The PDK used here is ASAP7 with modified .lib files: the timing, capacitance and power values were changed, while the .lef, .gds and wire RC files are unchanged. All results below are for the modified .lib, and differ from what the original PDK gives.

===== src/rtl/pipe_hazard_ctrl.sv =====
// Stall/flush controller for the 5-stage pipeline: load-use bubbles, multi-cycle
// data-memory freeze with timeout, taken-branch flush and a stall performance counter.
module pipe_hazard_ctrl #(
    parameter int MEM_TIMEOUT = 16,
    parameter int CNT_W       = 32
) (
    input  logic             clk,
    input  logic             rst,
    input  logic [4:0]       rs1_from_id,
    input  logic [4:0]       rs2_from_id,
    input  logic             rs1_used_from_id,
    input  logic             rs2_used_from_id,
    input  logic [4:0]       rd_from_ex,
    input  logic             read_mem_from_ex,
    input  logic             branch_taken_from_ex,
    input  logic             mem_req_from_mem,
    input  logic             mem_ready,
    output logic             pc_stall,
    output logic             if_id_stall,
    output logic             id_stall_req,
    output logic             if_id_flush,
    output logic             mem_err,
    output logic [CNT_W-1:0] stall_cnt
);
    localparam int WW = $clog2(MEM_TIMEOUT) + 1;
    localparam logic [WW-1:0] WAIT_LAST = WW'(MEM_TIMEOUT - 1);

    typedef enum logic [1:0] {RUN, MEM_WAIT, ERR} state_t;

    state_t        state, state_nx;
    logic [WW-1:0] wait_cnt, wait_cnt_nx;
    logic          mem_err_q, mem_err_nx;
    logic          load_use, mem_block;
    logic          run_stall, run_bubble, run_flush;

    assign load_use = read_mem_from_ex && (rd_from_ex != 5'd0) &&
                      ((rs1_used_from_id && (rs1_from_id == rd_from_ex)) ||
                       (rs2_used_from_id && (rs2_from_id == rd_from_ex)));
    assign mem_block = mem_req_from_mem && !mem_ready;

    // A taken branch kills the ID instruction, so its load-use hazard is moot.
    assign run_flush  = branch_taken_from_ex;
    assign run_bubble = branch_taken_from_ex || load_use;
    assign run_stall  = !branch_taken_from_ex && load_use;

    always_comb begin
        state_nx     = state;
        wait_cnt_nx  = wait_cnt;
        mem_err_nx   = mem_err_q;
        pc_stall     = 1'b0;
        if_id_stall  = 1'b0;
        id_stall_req = 1'b0;
        if_id_flush  = 1'b0;
        case (state)
            RUN: begin
                if (mem_block) begin
                    pc_stall    = 1'b1;
                    if_id_stall = 1'b1;
                    state_nx    = MEM_WAIT;
                    wait_cnt_nx = WW'(1);
                end else begin
                    pc_stall     = run_stall;
                    if_id_stall  = run_stall;
                    id_stall_req = run_bubble;
                    if_id_flush  = run_flush;
                end
            end
            MEM_WAIT: begin
                if (mem_ready) begin
                    pc_stall     = run_stall;
                    if_id_stall  = run_stall;
                    id_stall_req = run_bubble;
                    if_id_flush  = run_flush;
                    state_nx     = RUN;
                    wait_cnt_nx  = '0;
                end else begin
                    pc_stall    = 1'b1;
                    if_id_stall = 1'b1;
                    if (wait_cnt == WAIT_LAST) begin
                        state_nx   = ERR;
                        mem_err_nx = 1'b1;
                    end else begin
                        wait_cnt_nx = wait_cnt + WW'(1);
                    end
                end
            end
            ERR: begin
                pc_stall    = 1'b1;
                if_id_stall = 1'b1;
            end
            default: state_nx = RUN;
        endcase
        if (rst) begin
            pc_stall     = 1'b0;
            if_id_stall  = 1'b0;
            id_stall_req = 1'b0;
            if_id_flush  = 1'b0;
        end
    end

    always_ff @(posedge clk) begin
        if (rst) begin
            state     <= RUN;
            wait_cnt  <= '0;
            mem_err_q <= 1'b0;
            stall_cnt <= '0;
        end else begin
            state     <= state_nx;
            wait_cnt  <= wait_cnt_nx;
            mem_err_q <= mem_err_nx;
            if (pc_stall && (stall_cnt != {CNT_W{1'b1}}))
                stall_cnt <= stall_cnt + CNT_W'(1);
        end
    end

    assign mem_err = mem_err_q && !rst;

endmodule


===== config.mk =====
export PLATFORM = asap7
export DESIGN_NAME = pipe_hazard_ctrl
export DESIGN_NICKNAME = d
export VERILOG_FILES = /design/src/rtl/pipe_hazard_ctrl.sv
export SDC_FILE = /design/constraint.sdc
export NUM_CORES = 1
export LEC_CHECK = 0
export ABC_AREA = 0
export BUFFER_PORTS_ARGS = -buffer_cell BUFx3_ASAP7_75t_R
export CAP_MARGIN = 20
export CORE_MARGIN = 1
export CORE_UTILIZATION = 35
export CORNER = WC
export DETAILED_ROUTE_END_ITERATION = 10
export PLACE_DENSITY = 0.54
export SETUP_SLACK_MARGIN = 40.0
export SYNTH_ARGS = -nofsm -noshare
export SYNTH_HDL_FRONTEND = slang
export SYNTH_SLANG_ARGS = --single-unit
export WC_NLDM_LIB_FILES = /design/modified/asap7sc7p5t_AO_RVT_SS_nldm_211120.lib /design/modified/asap7sc7p5t_INVBUF_RVT_SS_nldm_220122.lib /design/modified/asap7sc7p5t_OA_RVT_SS_nldm_211120.lib /design/modified/asap7sc7p5t_SIMPLE_RVT_SS_nldm_211120.lib /design/modified/asap7sc7p5t_SEQ_RVT_SS_nldm_220123.lib

===== constraint.sdc =====
# times in ps, capacitances in fF
create_clock -name clk -period 1125 [get_ports clk]
set_input_delay 0 -clock clk [delete_from_list [all_inputs] [get_ports clk]]
set_output_delay 0 -clock clk [all_outputs]
set_load 5 [all_outputs]

===== asap7_excerpts/config.mk =====
# Excerpt of asap7/config.mk
# A value set with ?= is a default, which the design's own settings replace.
export DONT_USE_CELLS          = *x1p*_ASAP7* *xp*_ASAP7*
export DONT_USE_CELLS          += SDF* ICG*
export IO_PLACER_H             ?= M4
export IO_PLACER_V             ?= M5
export MIN_ROUTING_LAYER       ?= M2
export MIN_CLK_ROUTING_LAYER   ?= M4
export MAX_ROUTING_LAYER       ?= M7

===== asap7_excerpts/tech.lef =====
# Excerpt of asap7/lef/asap7_tech_1x_201209.lef
LAYER M1
  TYPE ROUTING ;
  DIRECTION VERTICAL ;
  PITCH 0.036 ;
  WIDTH 0.018 ;
END M1
LAYER M2
  TYPE ROUTING ;
  DIRECTION HORIZONTAL ;
  WIDTH 0.018 ;
  PITCH 0.045 0.036 ;
END M2
LAYER M3
  TYPE ROUTING ;
  DIRECTION VERTICAL ;
  PITCH 0.036 ;
  WIDTH 0.018 ;
END M3
LAYER M4
  TYPE ROUTING ;
  DIRECTION HORIZONTAL ;
  PITCH 0.048 ;
  WIDTH 0.024 ;
END M4
LAYER M5
  TYPE ROUTING ;
  DIRECTION VERTICAL ;
  PITCH 0.048 ;
  WIDTH 0.024 ;
END M5
LAYER M6
  TYPE ROUTING ;
  DIRECTION HORIZONTAL ;
  PITCH 0.064 ;
  WIDTH 0.032 ;
END M6
LAYER M7
  TYPE ROUTING ;
  DIRECTION VERTICAL ;
  PITCH 0.064 ;
  WIDTH 0.032 ;
  TYPE ROUTING ;
  DIRECTION VERTICAL ;
END M7
# Excerpt of asap7/lef/asap7sc7p5t_28_R_1x_220121a.lef
SITE asap7sc7p5t
  CLASS CORE ;
  SIZE 0.054 BY 0.270 ;
END asap7sc7p5t

===== asap7_excerpts/setRC.tcl =====
# Excerpt of asap7/setRC.tcl
# kohm/um and fF/um, for estimates until the routed wires are extracted.
set_layer_rc -layer M2 -resistance 4.62311E-02 -capacitance 1.84542E-01
set_layer_rc -layer M3 -resistance 3.63251E-02 -capacitance 1.53955E-01
set_layer_rc -layer M4 -resistance 2.03083E-02 -capacitance 1.89434E-01
set_layer_rc -layer M5 -resistance 1.93005E-02 -capacitance 1.71593E-01
set_layer_rc -layer M6 -resistance 1.18619E-02 -capacitance 1.76146E-01
set_layer_rc -layer M7 -resistance 1.25311E-02 -capacitance 1.47030E-01
set_wire_rc -signal -resistance 3.23151E-02 -capacitance 1.73323E-01
set_wire_rc -clock -resistance 5.13971E-02 -capacitance 1.44549E-01

===== asap7_excerpts/modified/cells.lib =====
/* Modified .lib (not the original ASAP7 values) */
/* An excerpt, not the whole library; the values are the modified ones that the flow read. Cells:
   for some kinds of gate, the type with the most instances after synthesis (run 1). Some cells of
   the worst setup path after layout (run 1) are included. Some of that path's arcs have their delay
   table, with only the index points near the path's slews and loads. Of an arc's conditions, only
   those that set its delay on the path are kept. Further tables are examples, with their first few
   index points only. Units and nominal conditions, the same in each file, are given once. Other
   cells, attributes and tables are omitted. */
/* /design/modified/asap7sc7p5t_AO_RVT_SS_nldm_211120.lib (modified) */
library (asap7sc7p5t_AO_RVT_SS_nldm_211120) {
  delay_model : table_lookup;
  capacitive_load_unit (1,ff);
  leakage_power_unit : "1pW";
  time_unit : "1ps";
  voltage_unit : "1V";
  nom_voltage : 0.63;
  lu_table_template (delay_template_7x7_x1) {
    variable_1 : input_net_transition;
    variable_2 : total_output_net_capacitance;
  }
  power_lut_template (power_template_7x7_x1) {
    variable_1 : input_transition_time;
    variable_2 : total_output_net_capacitance;
  }
  cell (AO21x1_ASAP7_75t_R) {
    area : 0.08748;
    leakage_power () {
      value : 3590.03;
    }
    pin (Y) {
      direction : output;
      function : "(A1 * A2) + (B)";
      max_capacitance : 46.08;
      internal_power () {
        related_pin : "B";
        when : "(!A1 * !A2)";
        rise_power (power_template_7x7_x1) {
          index_1 ("5, 10, 20");
          index_2 ("0.72, 1.44, 2.88");
          values ( \
            "0.0693566, 0.0716318, 0.0733706", \
            "0.0673476, 0.0697108, 0.0716139", \
            "0.0636538, 0.0657448, 0.0681125" \
          );
        }
      }
    }
    pin (A1) {
      direction : input;
      capacitance : 0.509361;
    }
    pin (A2) {
      direction : input;
      capacitance : 0.522969;
    }
    pin (B) {
      direction : input;
      capacitance : 0.52385;
    }
  }
  cell (AOI22x1_ASAP7_75t_R) {
    area : 0.1458;
    pin (Y) {
      direction : output;
      function : "(!A1 * !B1) + (!A1 * !B2) + (!A2 * !B1) + (!A2 * !B2)";
      max_capacitance : 46.08;
      timing () {
        related_pin : "B1";
        timing_sense : negative_unate;
        timing_type : combinational;
        when : "(!A1 * A2 * B2)";
        cell_rise (delay_template_7x7_x1) {
          index_1 ("10, 20, 40");
          index_2 ("5.76, 11.52, 23.04");
          values ( \
            "39.7101, 67.7639, 123.868", \
            "41.7857, 69.8362, 125.984", \
            "45.7135, 73.8668, 129.938" \
          );
        }
      }
    }
    pin (A1) {
      direction : input;
      capacitance : 0.977779;
    }
    pin (A2) {
      direction : input;
      capacitance : 1.11087;
    }
    pin (B1) {
      direction : input;
      capacitance : 0.892117;
    }
    pin (B2) {
      direction : input;
      capacitance : 1.02797;
    }
  }
}
/* /design/modified/asap7sc7p5t_INVBUF_RVT_SS_nldm_220122.lib (modified) */
library (asap7sc7p5t_INVBUF_RVT_SS_nldm_211120) {
  lu_table_template (delay_template_7x7_x1) {
    variable_1 : input_net_transition;
    variable_2 : total_output_net_capacitance;
  }
  power_lut_template (power_template_7x7_x1) {
    variable_1 : input_transition_time;
    variable_2 : total_output_net_capacitance;
  }
  cell (BUFx2_ASAP7_75t_R) {
    area : 0.0729;
    leakage_power () {
      value : 3696.36;
    }
    pin (Y) {
      direction : output;
      function : "A";
      max_capacitance : 92.16;
    }
    pin (A) {
      direction : input;
      capacitance : 0.572345;
    }
  }
  cell (BUFx3_ASAP7_75t_R) {
    area : 0.08748;
    pin (Y) {
      direction : output;
      function : "A";
      max_capacitance : 92.16;
      timing () {
        related_pin : "A";
        timing_sense : positive_unate;
        timing_type : combinational;
        cell_fall (delay_template_7x7_x1) {
          index_1 ("80, 160");
          index_2 ("1.44, 2.88, 5.76");
          values ( \
            "65.7348, 70.8224, 78.9974", \
            "84.91, 90.4216, 99.3811" \
          );
        }
      }
    }
    pin (A) {
      direction : input;
      capacitance : 0.664109;
    }
  }
  cell (INVx1_ASAP7_75t_R) {
    area : 0.04374;
    leakage_power () {
      value : 1159.74;
    }
    pin (Y) {
      direction : output;
      function : "!A";
      max_capacitance : 46.08;
      timing () {
        related_pin : "A";
        timing_sense : negative_unate;
        timing_type : combinational;
        cell_fall (delay_template_7x7_x1) {
          index_1 ("80, 160");
          index_2 ("1.44, 2.88, 5.76");
          values ( \
            "24.8363, 33.9014, 47.2349", \
            "33.7797, 46.2711, 65.1976" \
          );
        }
      }
      internal_power () {
        related_pin : "A";
        rise_power (power_template_7x7_x1) {
          index_1 ("5, 10");
          index_2 ("0.72, 1.44");
          values ( \
            "0.0939608, 0.0954113", \
            "0.0912748, 0.0933424" \
          );
        }
      }
    }
    pin (A) {
      direction : input;
      capacitance : 0.497739;
    }
  }
}
/* /design/modified/asap7sc7p5t_OA_RVT_SS_nldm_211120.lib (modified) */
library (asap7sc7p5t_OA_RVT_SS_nldm_211120) {
  lu_table_template (delay_template_7x7_x1) {
    variable_1 : input_net_transition;
    variable_2 : total_output_net_capacitance;
  }
  cell (OA211x2_ASAP7_75t_R) {
    area : 0.11664;
    leakage_power () {
      value : 2963.03;
    }
    pin (Y) {
      direction : output;
      function : "(A1 * B * C) + (A2 * B * C)";
      max_capacitance : 92.16;
    }
    pin (A1) {
      direction : input;
      capacitance : 0.402741;
    }
    pin (A2) {
      direction : input;
      capacitance : 0.428449;
    }
    pin (B) {
      direction : input;
      capacitance : 0.324798;
    }
    pin (C) {
      direction : input;
      capacitance : 0.333889;
    }
  }
  cell (OA21x2_ASAP7_75t_R) {
    area : 0.10206;
    pin (Y) {
      direction : output;
      function : "(A1 * B) + (A2 * B)";
      max_capacitance : 92.16;
      timing () {
        related_pin : "A1";
        timing_sense : positive_unate;
        timing_type : combinational;
        cell_fall (delay_template_7x7_x1) {
          index_1 ("40, 80");
          index_2 ("1.44, 2.88");
          values ( \
            "42.4023, 47.4111", \
            "49.723, 55.0158" \
          );
        }
      }
    }
    pin (A1) {
      direction : input;
      capacitance : 0.456574;
    }
    pin (A2) {
      direction : input;
      capacitance : 0.483202;
    }
    pin (B) {
      direction : input;
      capacitance : 0.473131;
    }
  }
}
/* /design/modified/asap7sc7p5t_SIMPLE_RVT_SS_nldm_211120.lib (modified) */
library (asap7sc7p5t_SIMPLE_RVT_SS_nldm_211120) {
  lu_table_template (delay_template_7x7_x1) {
    variable_1 : input_net_transition;
    variable_2 : total_output_net_capacitance;
  }
  cell (AND3x1_ASAP7_75t_R) {
    area : 0.08748;
    leakage_power () {
      value : 2548.18;
    }
    pin (Y) {
      direction : output;
      function : "(A * B * C)";
      max_capacitance : 46.08;
      timing () {
        related_pin : "A";
        timing_sense : positive_unate;
        timing_type : combinational;
        cell_rise (delay_template_7x7_x1) {
          index_1 ("5, 10");
          index_2 ("0.72, 1.44, 2.88");
          values ( \
            "31.0685, 36.7203, 46.5253", \
            "32.2412, 37.8597, 47.6928" \
          );
        }
      }
    }
    pin (A) {
      direction : input;
      capacitance : 0.532208;
    }
    pin (B) {
      direction : input;
      capacitance : 0.495799;
    }
    pin (C) {
      direction : input;
      capacitance : 0.495033;
    }
  }
  cell (NAND2x1_ASAP7_75t_R) {
    area : 0.08748;
    leakage_power () {
      value : 2202.98;
    }
    pin (Y) {
      direction : output;
      function : "(!A) + (!B)";
      max_capacitance : 46.08;
      timing () {
        related_pin : "A";
        timing_sense : negative_unate;
        timing_type : combinational;
        cell_rise (delay_template_7x7_x1) {
          index_1 ("5, 10, 20");
          index_2 ("0.72, 1.44, 2.88");
          values ( \
            "15.5491, 20.4795, 30.1325", \
            "17.257, 22.2298, 31.9229", \
            "20.9319, 25.8744, 35.5679" \
          );
        }
      }
    }
    pin (A) {
      direction : input;
      capacitance : 0.989642;
    }
    pin (B) {
      direction : input;
      capacitance : 0.989155;
    }
  }
  cell (NOR2x1_ASAP7_75t_R) {
    area : 0.08748;
    leakage_power () {
      value : 3286.65;
    }
    pin (Y) {
      direction : output;
      function : "(!A * !B)";
      max_capacitance : 46.08;
      timing () {
        related_pin : "A";
        timing_sense : negative_unate;
        timing_type : combinational;
        cell_rise (delay_template_7x7_x1) {
          index_1 ("5, 10, 20");
          index_2 ("0.72, 1.44");
          values ( \
            "12.8291, 17.1072", \
            "14.3307, 18.6405", \
            "16.93, 21.2721" \
          );
        }
      }
    }
    pin (A) {
      direction : input;
      capacitance : 0.789772;
    }
    pin (B) {
      direction : input;
      capacitance : 0.802749;
    }
  }
  cell (OR3x1_ASAP7_75t_R) {
    area : 0.08748;
    leakage_power () {
      value : 1766.56;
    }
    pin (Y) {
      direction : output;
      function : "(A) + (B) + (C)";
      max_capacitance : 46.08;
      timing () {
        related_pin : "A";
        timing_sense : positive_unate;
        timing_type : combinational;
        cell_rise (delay_template_7x7_x1) {
          index_1 ("5, 10");
          index_2 ("0.72, 1.44");
          values ( \
            "16.7482, 20.9911", \
            "18.2665, 22.5303" \
          );
        }
      }
    }
    pin (A) {
      direction : input;
      capacitance : 0.593113;
    }
    pin (B) {
      direction : input;
      capacitance : 0.551775;
    }
    pin (C) {
      direction : input;
      capacitance : 0.552338;
    }
  }
  cell (XNOR2x2_ASAP7_75t_R) {
    area : 0.16038;
    leakage_power () {
      value : 4887.14;
    }
    pin (Y) {
      direction : output;
      function : "(A * B) + (!A * !B)";
      max_capacitance : 92.16;
      timing () {
        related_pin : "A";
        timing_sense : positive_unate;
        timing_type : combinational;
        when : "B";
        cell_rise (delay_template_7x7_x1) {
          index_1 ("5, 10");
          index_2 ("1.44, 2.88");
          values ( \
            "42.2159, 50.0069", \
            "43.9679, 51.7616" \
          );
        }
      }
    }
    pin (A) {
      direction : input;
      capacitance : 0.983388;
    }
    pin (B) {
      direction : input;
      capacitance : 0.936082;
    }
  }
}
/* /design/modified/asap7sc7p5t_SEQ_RVT_SS_nldm_220123.lib (modified) */
library (asap7sc7p5t_SEQ_RVT_SS_nldm_220123) {
  lu_table_template (delay_template_7x7) {
    variable_1 : input_net_transition;
    variable_2 : total_output_net_capacitance;
  }
  power_lut_template (passive_power_template_7x1) {
    variable_1 : input_transition_time;
  }
  cell (DFFHQNx1_ASAP7_75t_R) {
    area : 0.2916;
    leakage_power () {
      value : 7902.08;
    }
    pin (QN) {
      direction : output;
      function : "IQN";
      max_capacitance : 46.08;
      timing () {
        related_pin : "CLK";
        timing_sense : non_unate;
        timing_type : rising_edge;
        cell_rise (delay_template_7x7) {
          index_1 ("20, 40, 80, 160");
          index_2 ("1.44, 2.88, 5.76");
          values ( \
            "116.457, 134.226, 164.21", \
            "126.11, 143.879, 173.858", \
            "140.821, 158.594, 188.576", \
            "161.7, 179.472, 209.464" \
          );
        }
      }
    }
    pin (CLK) {
      direction : input;
      capacitance : 0.384109;
      internal_power () {
        when : "(!D * !QN)";
        fall_power (passive_power_template_7x1) {
          index_1 ("5, 10");
          values ( \
            "0.487406, 0.485135" \
          );
        }
      }
    }
    pin (D) {
      direction : input;
      capacitance : 0.451264;
    }
    ff (IQN,IQNN) {
      clocked_on : "CLK";
      next_state : "!D";
    }
  }
}

# results with the modified .lib
# ---- Cells and area after synthesis (run 1), for the excerpt's cell types
# cell_type count area_um2
set synth_cell_usage {}
lappend synth_cell_usage {INVx1 48 2.100}
lappend synth_cell_usage {DFFHQNx1 40 11.664}
lappend synth_cell_usage {AO21x1 29 2.537}
lappend synth_cell_usage {AND3x1 17 1.487}
lappend synth_cell_usage {OA211x2 16 1.866}
lappend synth_cell_usage {OA21x2 14 1.429}
lappend synth_cell_usage {NOR2x1 14 1.225}
lappend synth_cell_usage {OR3x1 12 1.050}
lappend synth_cell_usage {XNOR2x2 10 1.604}
lappend synth_cell_usage {BUFx2 8 0.583}
lappend synth_cell_usage {NAND2x1 6 0.525}
lappend synth_cell_usage {BUFx3 5 0.437}
lappend synth_cell_usage {AOI22x1 1 0.146}
lappend synth_cell_usage {{other types (21)} 75 8.763}
lappend synth_cell_usage {total 295 35.415}

# ---- Slew, load and delay along the final worst setup path (run 1)
# Loads are pin plus wire capacitance. Wire resistance can move a delay away from a plain table lookup.
dict set report layout_path_start {
  kind {reg2out}
  launch_clk_at_ps 115.2
}
# cell_type arc edges input_wire_delay_ps input_transition_ps fanout load_cap_fF cell_delay_ps out_arrival_ps
set layout_arcs {}
lappend layout_arcs {DFFHQNx1 CLK->QN rise->rise 0.0 74.9 7 4.41 172.5 287.7}
lappend layout_arcs {INVx1 A->Y rise->fall 0.4 116.2 5 3.25 41.4 329.5}
lappend layout_arcs {OA21x2 A1->Y fall->fall 0.3 46.7 2 1.01 42.1 371.9}
lappend layout_arcs {AO21x1 A2->Y fall->fall 0.1 15.1 1 0.99 25.4 397.3}
lappend layout_arcs {AOI22x1 B1->Y fall->rise 0.1 15.2 17 13.49 77.4 474.8}
lappend layout_arcs {INVx4 A->Y rise->fall 2.4 168.4 37 27.76 69.1 546.3}
lappend layout_arcs {BUFx3 A->Y fall->fall 5.4 90.0 1 5.25 79.8 631.5}
dict set report layout_capture {
  arrival_ps 632.1
  t_required_ps 1125.0
  setup_slack_ps 492.9
}

# results with the modified .lib
==> flow_summary_export.csv, run 1 <==
group,metric,value,unit
drt,drt_first_pass_iters,4,
setup_path,worstSetupPathType,"register to output port",
sta,finalMaxSlewViolations,0,
clock_tree,numCtsBuffers,5,
floorplanning,core_area,97.1,um2
sta,finalCritPeriodShare,0.562,
drt,wl_m3,356,um
sta,holdWs,10.6,ps
clock_tree,clk_latency,118,ps
clock_tree,cts_resized,0,
setup_path,required,1125,ps
synthesis,synth_xor_area_frac,0.0453,
placed_design,placed_area,41.1,um2
synthesis,synthSimpleGateAreaFrac,0.277,
final_layout,fin_area,42.7,um2
setup_path,end_kind,"output port",
worst_hold_path,hold_depth,6,
clock_tree,postCtsSetupRepairBufs,0,
sta,rsz0062_at_grt,"false",
grt,grt_pass1_wl,1210,um
floorplanning,die_w,12.1,um
grt,grt_max_degree,38,
floorplanning,die_h,12.1,um
setup_path,crit_path_top_delay_cell,"DFFHQNx1",
drt,via_per_inst,6.54,
synthesis,async_reset_ff_frac,0,
drt,postRouteAntennaNets,0,
clock_tree,cts.root.buffer_cell,"BUFx2",
sta,slew_headroom,0.407,
synthesis,yosysSeqAreaShare,0.329,
drt,wl_m2,304,um
worst_hold_path,min_path_type,"input port to register",
final_layout,fillerInstances,526,
power,ir_drop,0.425,mV
setup_path,crit_buf_inv,3,
drt,routed.top_layer,"M5",
final_layout,drive_gt1_frac,0.390,
synthesis,synth_comb_area_leader,"simple AND/OR/NAND/NOR gates",
grt,grt_pass1_vias,2656,
placed_design,gp_congestion,0.518,
sta,tightest_slew,190,ps
sta,tns,0,ps
setup_path,reg2reg_slack,547,ps
synthesis,synth_cell_type_count,34,
final_layout,diodes,0,
final_layout,nets,381,
sta,clock.fmax,1580,MHz
grt,grt_usage,0.0629,
drt,drc_errors,0,
clock_tree,tritoncts,"built",
clock_tree,h-tree-depth,2,
sta,period_needed,632,ps
drt,drt_iter0_markers,41,
drt,dr_wl_m4,81,um
drt,vias,2818,
power,p_leak,1130,nW
synthesis,syn-cell-area,35.4,um2
synthesis,synth_compound_area_frac,0.239,
placed_design,dpl.hpwl,555,um
setup_path,path_cells,"INVx1 -> OA21x2 -> AO21x1 -> AOI22x1 -> INVx4 -> BUFx3",
sta,hold_violations,0,
setup_path,start_kind,"register",
synthesis,syn-num-nets,318,
clock_tree,clock_path_buffers,2,
final_layout,syn_to_final_growth,20.5,%
floorplanning,core.rowCount,36,
synthesis,netlist_instances,295,
setup_path,path_depth,6,
floorplanning,start_util,0.365,
grt,overflow,0,
floorplanning,io_pins,60,
clock_tree,cts.sinks,40,
setup_path,cp_max_fo,37,
synthesis,synthAdderAreaFrac,0,
floorplanning,dieArea,145,um2
drt,wire_per_inst,1.77,um
setup_path,cp_slowest_stage_delay,173,ps
drt,drt-total-wl,762,um
placed_design,port_buffers,59,
setup_path,rr_worst_depth,8,
power,p_per_area,1420,nW/um2
clock_tree,postCtsHoldBufs,12,
run_status,status,"finished, final reports clean",
clock_tree,clk_pin_slew_worst_paths,75,ps
sta,skew,14.8,ps
synthesis,yosysWarnings,1,
sta,setup_violations,0,
setup_path,crit_family,"buffers and inverters",
synthesis,synth_seq_cells,40,
synthesis,synth_top_flop_cell,"DFFHQNx1",
setup_path,cp.arrival,632,ps
synthesis,synth.avg_cell_area,0.120,um2
flow_run,cap_violations,0,
[stage by stage]
stage | power, mW | std cells | setup WS (ps) | util
6_report | 0.0604 | 431 | 493 | 0.440
3_5_place_dp | 0.0463 | 409 | 519 | 0.423
5_1_grt | 0.0622 | 431 | 462 | 0.440
3_3_place_gp | 0.0462 | 409 | 531 | 0.423
4_1_cts | 0.0605 | 429 | 493 | 0.438
2_1_floorplan | 0.0440 | 295 | 602 | -
[worst min-delay path: cells and delay by family]
family,cells,cell delay (ps)
buf+inv,3,97
simple gates,2,44
compound gates,1,34
[routing by layer]
layer  track usage  vias to the layer above
M1               -                     1157
M2           0.140                     1469
M3           0.121                      167
M4          0.0299                       25
M5          0.0163                        0
M6               0                        0
M7               0                        -
[report_power, final]
part	internal [mW]	switching, mW
Sequential	0.0359	0.000285
Combinational	0.00419	0.00383
Clock	0.00487	0.0102
[logic make-up (layout without fill, tap and decap cells)]
family | Yosys count | in the layout
AOI/OAI and AO/OA | 77 | 77
xor gates and xnor gates | 10 | 10
buffers and inverters | 67 | 131
and+or+nand+nor | 101 | 101
DFF | 40 | 40
[cell type report]
class                   instances  area [um2]  share of cell area
inverters                      50        2.25              0.0526
multi-input cells             188        19.9               0.466
repair buffers                 73        6.18               0.145
clock buffers                   6       0.481              0.0113
well taps                      72        2.10              0.0492
clock inverters                 2       0.117             0.00273
flip-flops and latches         40        11.7               0.273
[cell usage after synthesis (8+ instances only)]
library cell | n | area [um2]
OR4x1 | 11 | 1.12
DFFHQNx1 | 40 | 11.7
AO21x1 | 29 | 2.54
NOR2x1 | 14 | 1.22
AND4x1 | 9 | 0.919
BUFx2 | 8 | 0.583
AND3x1 | 17 | 1.49
XNOR2x2 | 10 | 1.60
INVx1 | 48 | 2.10
OR3x1 | 12 | 1.05
OR5x1 | 9 | 1.05
OA211x2 | 16 | 1.87
OA21x2 | 14 | 1.43
[path summary, 6_finish.rpt]
kind	startpoint	end
worst min register to register	stall_cnt[4]	stall_cnt[4]
worst min-delay path	mem_ready	state[1]
worst max-delay path	state[0]	if_id_stall
worst max register to register	state[0]	stall_cnt[26]
[state kept, by name (all words and copies together), names as in the netlist]
register and cells:
stall_cnt 32, mem_err_q 1, state 2, wait_cnt 5
[layout by cell type (no fill, tap or decap), types with 10 or more instances in the layout]
| cell type | count |
|---|---|
| AND3x1 | 17 |
| AO21x1 | 29 |
| BUFx2 | 19 |
| BUFx3 | 59 |
| DFFHQNx1 | 40 |
| INVx1 | 49 |
| NOR2x1 | 14 |
| OA211x2 | 16 |
| OA21x2 | 14 |
| OR3x1 | 12 |
| OR4x1 | 11 |
| XNOR2x2 | 10 |
Power figures use the tool's default switching activity.
==> run 2: changes to the inputs <==
clock period = 639 ps   (was 1125 ps; I/O delays follow)
# results with the modified .lib
==> flow_summary_export.csv, run 2 (same netlist as run 1, synthesis figures left out) <==
group,metric,value,unit
sta,hold_violations,0,
power,p_leak,1130,nW
final_layout,final_common_cell,"BUFx3",
drt,wire_per_inst,1.77,um
drt,vias,2764,
grt,grt_max_degree,36,
power,ir_drop,0.729,mV
setup_path,rr_worst_depth,7,
sta,skew,14.0,ps
power,p_per_area,2420,nW/um2
drt,dr_wl_m4,65,um
final_layout,fillerInstances,511,
drt,postRouteAntennaNets,0,
grt,grt_pass1_wl,1250,um
drt,drt-total-wl,766,um
final_layout,syn_to_final_growth,21.0,%
floorplanning,die_h,12.1,um
setup_path,rr_startpoint,"stall_cnt[1]",
run_status,status,"finished, final reports clean",
setup_path,cp.arrival,659,ps
floorplanning,die_w,12.1,um
final_layout,regArea,11.7,um2
setup_path,worstSetupPathType,"register to register",
setup_path,start_kind,"register",
clock_tree,tritoncts,"built",
placed_design,dp_cells,412,
floorplanning,core.rowCount,36,
grt,grt_pass1_vias,2686,
setup_path,crit_path_frequent_cell,"OR3x1",
worst_hold_path,min_path_type,"input port to register",
setup_path,path_cells,"OR4x1 -> OR3x1 -> OR3x2 -> NOR2x2 -> OR3x1 -> AND3x1 -> BUFx2",
final_layout,diodes,0,
clock_tree,cts.root.buffer_cell,"BUFx2",
sta,setup_violations,0,
final_layout,largest_reg_flops,32,
floorplanning,core_area,97.1,um2
setup_path,setup.worst_path.end,"stall_cnt[3]",
floorplanning,dieArea,145,um2
drt,drt_iter0_markers,32,
sta,period_needed,561,ps
clock_tree,cts.sinks,40,
final_layout,nets,384,
setup_path,end_kind,"register",
grt,grt_usage,0.0644,
setup_path,r2r-end,"stall_cnt[3]",
final_layout,multi_input_area,19.9,um2
sta,rsz0062_at_grt,"false",
sta,holdWs,15.8,ps
sta,slew_headroom,0.325,
sta,finalCritPeriodShare,0.878,
clock_tree,clock_path_buffers,2,
setup_path,cp_slowest_stage_delay,170,ps
final_layout,drive_gt1_frac,0.393,
final_layout,regMostFlops,"stall_cnt",
sta,tns,0,ps
drt,drt_first_pass_iters,3,
flow_run,cap_violations,0,
placed_design,port_buffers,59,
clock_tree,clk_pin_slew_worst_paths,73,ps
sta,tightest_slew,216,ps
placed_design,gp_congestion,0.529,
setup_path,required,737,ps
drt,wl_m2,331,um
setup_path,startpoint,"stall_cnt[1]",
drt,via_per_inst,6.38,
drt,wl_m3,352,um
grt,overflow,0,
setup_path,reg2reg_slack,78,ps
setup_path,cp_max_fo,18,
final_layout,largestRegisters,"stall_cnt (32), wait_cnt (5), state (2)",
clock_tree,numCtsBuffers,5,
clock_tree,clk_latency,114,ps
drt,drc_errors,0,
floorplanning,start_util,0.365,
placed_design,dpl.hpwl,576,um
power,power.total,0.104,mW
sta,clock.fmax,1780,MHz
final_layout,final_cell_mix,"59 x BUFx3, 49 x INVx1, 40 x DFFHQNx1",
floorplanning,io_pins,60,
final_layout,finalNonFillerCells,433,
setup_path,crit_path_top_delay_cell,"DFFHQNx1",
sta,finalMaxSlewViolations,0,
clock_tree,h-tree-depth,2,
run 2: repair_timing:
action,4_1_cts,5_1_grt
hold buffers,14,0
endpoints found under the hold margin,33,0
setup buffers,0,0
resized for setup,0,0
run 2: final cells by class:
cell class / instances / share of cell area
inverter: 50 / 0.0524
clock inverter: 1 / 0.00102
multi-input combinational: 188 / 0.465
clock buffer: 6 / 0.0112
sequential: 40 / 0.272
tap: 72 / 0.0490
timing repair buffer: 76 / 0.149
run 2: worst min path at each step:
stage / start / end / slack [ps] / cells after the start
5_1_grt: rst / wait_cnt[0] / 10 / 5
2_1_floorplan: mem_ready / mem_err_q / 8 / 2
3_5_place_dp: mem_ready / mem_err_q / 44 / 3
4_1_cts: rst / wait_cnt[0] / 11 / 5
3_3_place_gp: mem_ready / mem_err_q / 46 / 3
6_report: rst / wait_cnt[0] / 16 / 5
run 2: report_power, final:
part | total, mW | internal, mW | leakage (nW) | switching [mW]
Clock | 0.0247 | 0.00799 | 13.5 | 0.0167
Combinational | 0.0152 | 0.00751 | 866 | 0.00685
Sequential | 0.0639 | 0.0631 | 253 | 0.000482
Total | 0.104 | 0.0786 | 1130 | 0.0240
run 2: per-stage QoR:
step	util	worst slack [ps]	cell area (um2)
floorplan	-	116	35.4
global placement	0.425	113	41.3
detailed placement	0.425	108	41.3
CTS	0.441	79.0	42.8
global route	0.441	60.4	42.8
finish	0.441	77.7	42.8
run 2: critical path, delay by kind of cell, from the launching register on:
kind,cells,cell delay (ps)
flip-flops,1,170
buffers and inverters,1,36
AND/OR/NAND/NOR,6,337
run 2: per-layer routing:
layer	global-route usage	share of wire	vias to the layer above
M7	0	0	-
M3	0.126	0.46	125
M6	0	0	0
M1	-	-	1162
M2	0.144	0.43	1454
M5	0.0140	0.023	0
M4	0.0282	0.085	23
